<file path="src/rtl/test_mon_pkg.sv">
// rtl/test_mon_pkg.sv - shared types and widths for the test-end monitor
package test_mon_pkg;

  localparam int CAUSE_W = 2;
  localparam int CNT_W   = 32;

  typedef enum logic [2:0] {
    ST_IDLE   = 3'd0,
    ST_DELAY  = 3'd1,
    ST_TRAP   = 3'd2,
    ST_RUN    = 3'd3,
    ST_SETTLE = 3'd4,
    ST_DONE   = 3'd5
  } mon_state_e;

  typedef enum logic [CAUSE_W-1:0] {
    CAUSE_NONE = 2'd0,
    CAUSE_ISA  = 2'd1,
    CAUSE_SW   = 2'd2,
    CAUSE_TMO  = 2'd3
  } end_cause_e;

endpackage

</file>
<file path="src/rtl/mon_dcnt.sv">
// rtl/mon_dcnt.sv - loadable down-counter with zero flag, stops at zero
module mon_dcnt
  import test_mon_pkg::*;
#(
  parameter int W = CNT_W
) (
  input  logic         clk,
  input  logic         rst,
  input  logic         load_i,
  input  logic [W-1:0] load_val_i,
  input  logic         en_i,
  output logic         zero_o
);

  logic [W-1:0] cnt_q, cnt_d;

  always_comb begin
    cnt_d = cnt_q;
    if (load_i) begin
      cnt_d = load_val_i;
    end else if (en_i && (cnt_q != '0)) begin
      cnt_d = cnt_q - W'(1);
    end
  end

  always_ff @(posedge clk) begin
    if (rst) begin
      cnt_q <= '0;
    end else begin
      cnt_q <= cnt_d;
    end
  end

  assign zero_o = (cnt_q == '0);

endmodule

</file>
<file path="config.mk">
export PLATFORM = asap7
export DESIGN_NAME = mon_dcnt
export DESIGN_NICKNAME = d
export VERILOG_FILES = /design/src/rtl/test_mon_pkg.sv /design/src/rtl/mon_dcnt.sv
export SDC_FILE = /design/constraint.sdc
export NUM_CORES = 1
export LEC_CHECK = 0
export BUFFER_PORTS_ARGS = -buffer_cell BUFx4_ASAP7_75t_R
export CAP_MARGIN = 0
export CORE_MARGIN = 2
export CORE_UTILIZATION = 55
export CORNER = BC
export CTS_CLUSTER_DIAMETER = 5
export DETAILED_ROUTE_END_ITERATION = 6
export GPL_ROUTABILITY_DRIVEN = 0
export PLACE_DENSITY = 0.85
export SLEW_MARGIN = 10
export SYNTH_ARGS = -nofsm -noshare
export SYNTH_HDL_FRONTEND = slang
export SYNTH_SLANG_ARGS = --single-unit
</file>
<file path="constraint.sdc">
# times in ps, capacitances in fF
create_clock -name clk -period 460 [get_ports clk]
set_clock_uncertainty 5 [all_clocks]
set_input_delay 23 -clock clk [delete_from_list [all_inputs] [get_ports clk]]
set_output_delay 23 -clock clk [all_outputs]
set_load 2 [all_outputs]
</file>
==> flow_summary.json <==
{
  "io_buffers": 36,
  "io_pins": 37,
  "post_drt_wl_per_cell_um": 1.94,
  "yosysUniqueCellTypes": 32,
  "finalWirelength_um": 690,
  "path_class": "reg2out",
  "arrival_ps": 255,
  "synth_top_area_share_pct": 28.0,
  "cp_max_fo": 13,
  "end_kind": "primary output",
  "drt.antenna.violating_nets": 0,
  "switchingPower_w": 0.0000842,
  "worst_slew_pin_slew_ps": 154,
  "yosysWarnings": 1,
  "worst-r2r-cell-count": 6,
  "die_y_um": 11.8,
  "reg2reg_from": "cnt_q[1]",
  "wl_m4_um": 78,
  "cts_buffers": 5,
  "rows": 28,
  "grt_max_degree": 44,
  "seq_area_frac_synth_pct": 28.0,
  "power.leakage_nw": 23.9,
  "clk_pin_slew_ps": 22,
  "rrSetupSlack_ps": 194,
  "syn_avg_cell_area_um2": 0.126,
  "start_util_pct": 57.0,
  "drive_above_1_share_pct": 37.7,
  "seq_power_share_pct": 46.5,
  "coreArea_um2": 58.4,
  "p_total_w": 0.000268,
  "finalSetupTns_ps": 0,
  "slew_headroom_pct": 52.0,
  "rsz0062_at_grt": "no",
  "hold_viol_final": 0,
  "setup_viol": 0,
  "grt_pass1_vias": 2482,
  "clock_path_buffers": 2,
  "num_vias": 2618,
  "drc": 0,
  "yosysTopAreaCell": "DFFHQNx1",
  "viasPerCell": 7.35,
  "use_m3_pct": 12.2,
  "area_growth_pct": 15.4,
  "period_share_pct": 61.5,
  "die_w_um": 11.8,
  "cts_sinks": 32,
  "hold_class": "in2reg",
  "timing.fmax_ghz": 3.54,
  "synthesis.nets": 300,
  "top_regs": "cnt_q x32",
  "top_register": "cnt_q",
  "pwr-share-comb_pct": 30.8,
  "r2r-end": "cnt_q[20]",
  "grt_pass1_wl_mm": 1.13,
  "drtPass1Iterations": 3,
  "clk_latency_ps": 37,
  "worstHoldStart": "load_val_i[6]",
  "maxCapViolCount": 0,
  "cts_tree": "done",
  "cts-root-buf": "BUFx2",
  "p_clk_share_pct": 22.6,
  "slew_violations": 0,
  "critPathLaunchType": "register",
  "outcome": "finished clean",
  "netSwitchingFraction_pct": 31.4,
  "whs_endpoint": "cnt_q[6]",
  "drt-m2-wl_um": 253,
  "m2_usage_pct": 13.4,
  "intPower_w": 0.000184,
  "largest_register_ffs": 32,
  "grtUsageTotal_pct": 6.18,
  "hpwl_um": 505,
  "drtIter0Drc": 101,
  "min_path_cells": 2,
  "p_per_area_nw_per_um2": 6980,
  "cts_max_level": 2,
  "synth.ff_latch_count": 32,
  "postSynthCellCount": 264,
  "grt.busiest_layer": "M2",
  "netlist_area_um2": 33.3,
  "grt_use_m4_pct": 2.29,
  "dieArea_um2": 139,
  "ir_drop_mv": 1.39,
  "synthTopCellsByArea": "DFFHQNx1 (28%), AND3x1 (7.6%), AND4x1 (6.7%), XNOR2x2 (6.3%), OA21x2 (5.2%)",
  "dr_wl_m3_um": 323,
  "grt_overflow": 0,
  "diodes": 0,
  "worstPathRequired_ps": 432,
  "layout.nets": 335,
  "period_needed_ps": 283
}
## worst max-delay path by stage
stage                         from         to  slack [ps]  cells after the start
after floorplan           cnt_q[1]  cnt_q[20]         223                      7
after global placement    cnt_q[1]   cnt_q[9]         200                      6
after detailed placement  cnt_q[1]   cnt_q[9]         195                      6
after CTS                 cnt_q[1]     zero_o         179                      5
after global routing      cnt_q[1]     zero_o         167                      5
final                     cnt_q[1]     zero_o         177                      5
## stage by stage
| step | instance area, um2 | hold WS [ps] | util (%) | worst slack (ps) | instances |
|---|---|---|---|---|---|
| 2_1_floorplan | 33.3 | 20.5 | - | 223 | 264 |
| 3_3_place_gp | 37.1 | 39.2 | 63.6 | 200 | 339 |
| 3_5_place_dp | 37.1 | 39.6 | 63.6 | 195 | 339 |
| 4_1_cts | 38.4 | 0.148 | 65.7 | 179 | 355 |
| 5_1_grt | 38.4 | 1.46 | 65.8 | 167 | 356 |
| 6_report | 38.4 | 3.88 | 65.8 | 177 | 356 |
## cells by family (layout without fill, tap and decap cells)
| group | Yosys count | in the layout | synth area share (%) |
|---|---|---|---|
| AND/OR/NAND/NOR | 113 | 113 | 33.0 |
| AO/OA/AOI/OAI | 73 | 73 | 25.5 |
| flip-flops | 32 | 32 | 28.0 |
| buffers and inverters | 31 | 67 | 6.22 |
| XOR/XNOR | 15 | 15 | 7.27 |
## what timing repair did
action	CTS	global route
resized for setup	0	0
setup buffers	0	0
endpoints found under the hold margin	5	1
hold buffers	8	1
## routing by layer
| layer | part of all wire (%) | up-vias |
|---|---|---|
| M5 | 4.9 | 0 |
| M6 | 0 | 0 |
| M2 | 37 | 1379 |
| M4 | 11 | 33 |
| M1 | - | 1046 |
| M3 | 47 | 160 |
| M7 | 0 | - |
## critical path, cell delays in order (launching register included)
cell	delay [ps]
DFFHQNx1	54
AND5x2	44
NAND2x1	22
OR4x1	59
INVx1	14
BUFx4	21
## power groups by stage
stage	registers (W)	logic (W)	clock network, W
2_1_floorplan	0.000126	0.0000684	0
3_3_place_gp	0.000128	0.0000798	0
3_5_place_dp	0.000128	0.0000803	0
4_1_cts	0.000125	0.0000821	0.0000613
5_1_grt	0.000125	0.0000859	0.0000651
6_report	0.000125	0.0000826	0.0000607
## area by class of cell
class	instances	area, um2
well taps	56	1.63
clock buffers	8	0.627
multi-input cells	201	21.9
fillers	306	19.9
repair buffers	45	4.33
flip-flops and latches	32	9.33
inverters	14	0.612
## synthesized netlist by cell type
library cell and instances:
BUFx12f 1, OA21x2 17, AO32x1 5, AND3x1 29, AOI22x1 1, AND5x1 5
AO31x2 2, AND4x1 22, AOI211x1 2, BUFx3 2, OR4x1 1, NAND3x1 2
AO221x1 3, AND2x2 17, AO22x2 1, XOR2x2 1, BUFx2 14, AOI21x1 7
INVx1 14, OAI21x1 9, OR3x1 11, AND5x2 2, NOR2x1 10, XNOR2x2 13
DFFHQNx1 32, NAND2x1 12, AO22x1 8, AND2x4 1, AO21x1 13, XNOR2x1 1
OR2x2 1, OA211x2 5
## layout by cell type (no fill, tap or decap)
master    count
AOI22x1       1
AOI21x1       7
OA211x2       5
NOR2x1       10
NAND3x1       2
AO21x1       13
AND5x1        5
OR4x1         1
XOR2x2        1
AND5x2        2
AOI211x1      2
NAND2x1      12
AO22x1        8
AND4x1       22
AND2x4        1
AO31x2        2
OR3x1        11
AND2x2       17
OA21x2       17
AO221x1       3
BUFx4        36
OR2x2         1
BUFx4f        1
XNOR2x1       1
BUFx2        16
DFFHQNx1     32
AND3x1       29
OAI21x1       9
AO22x2        1
XNOR2x2      13
AO32x1        5
INVx1        14
(Power assumes the default switching activity.)
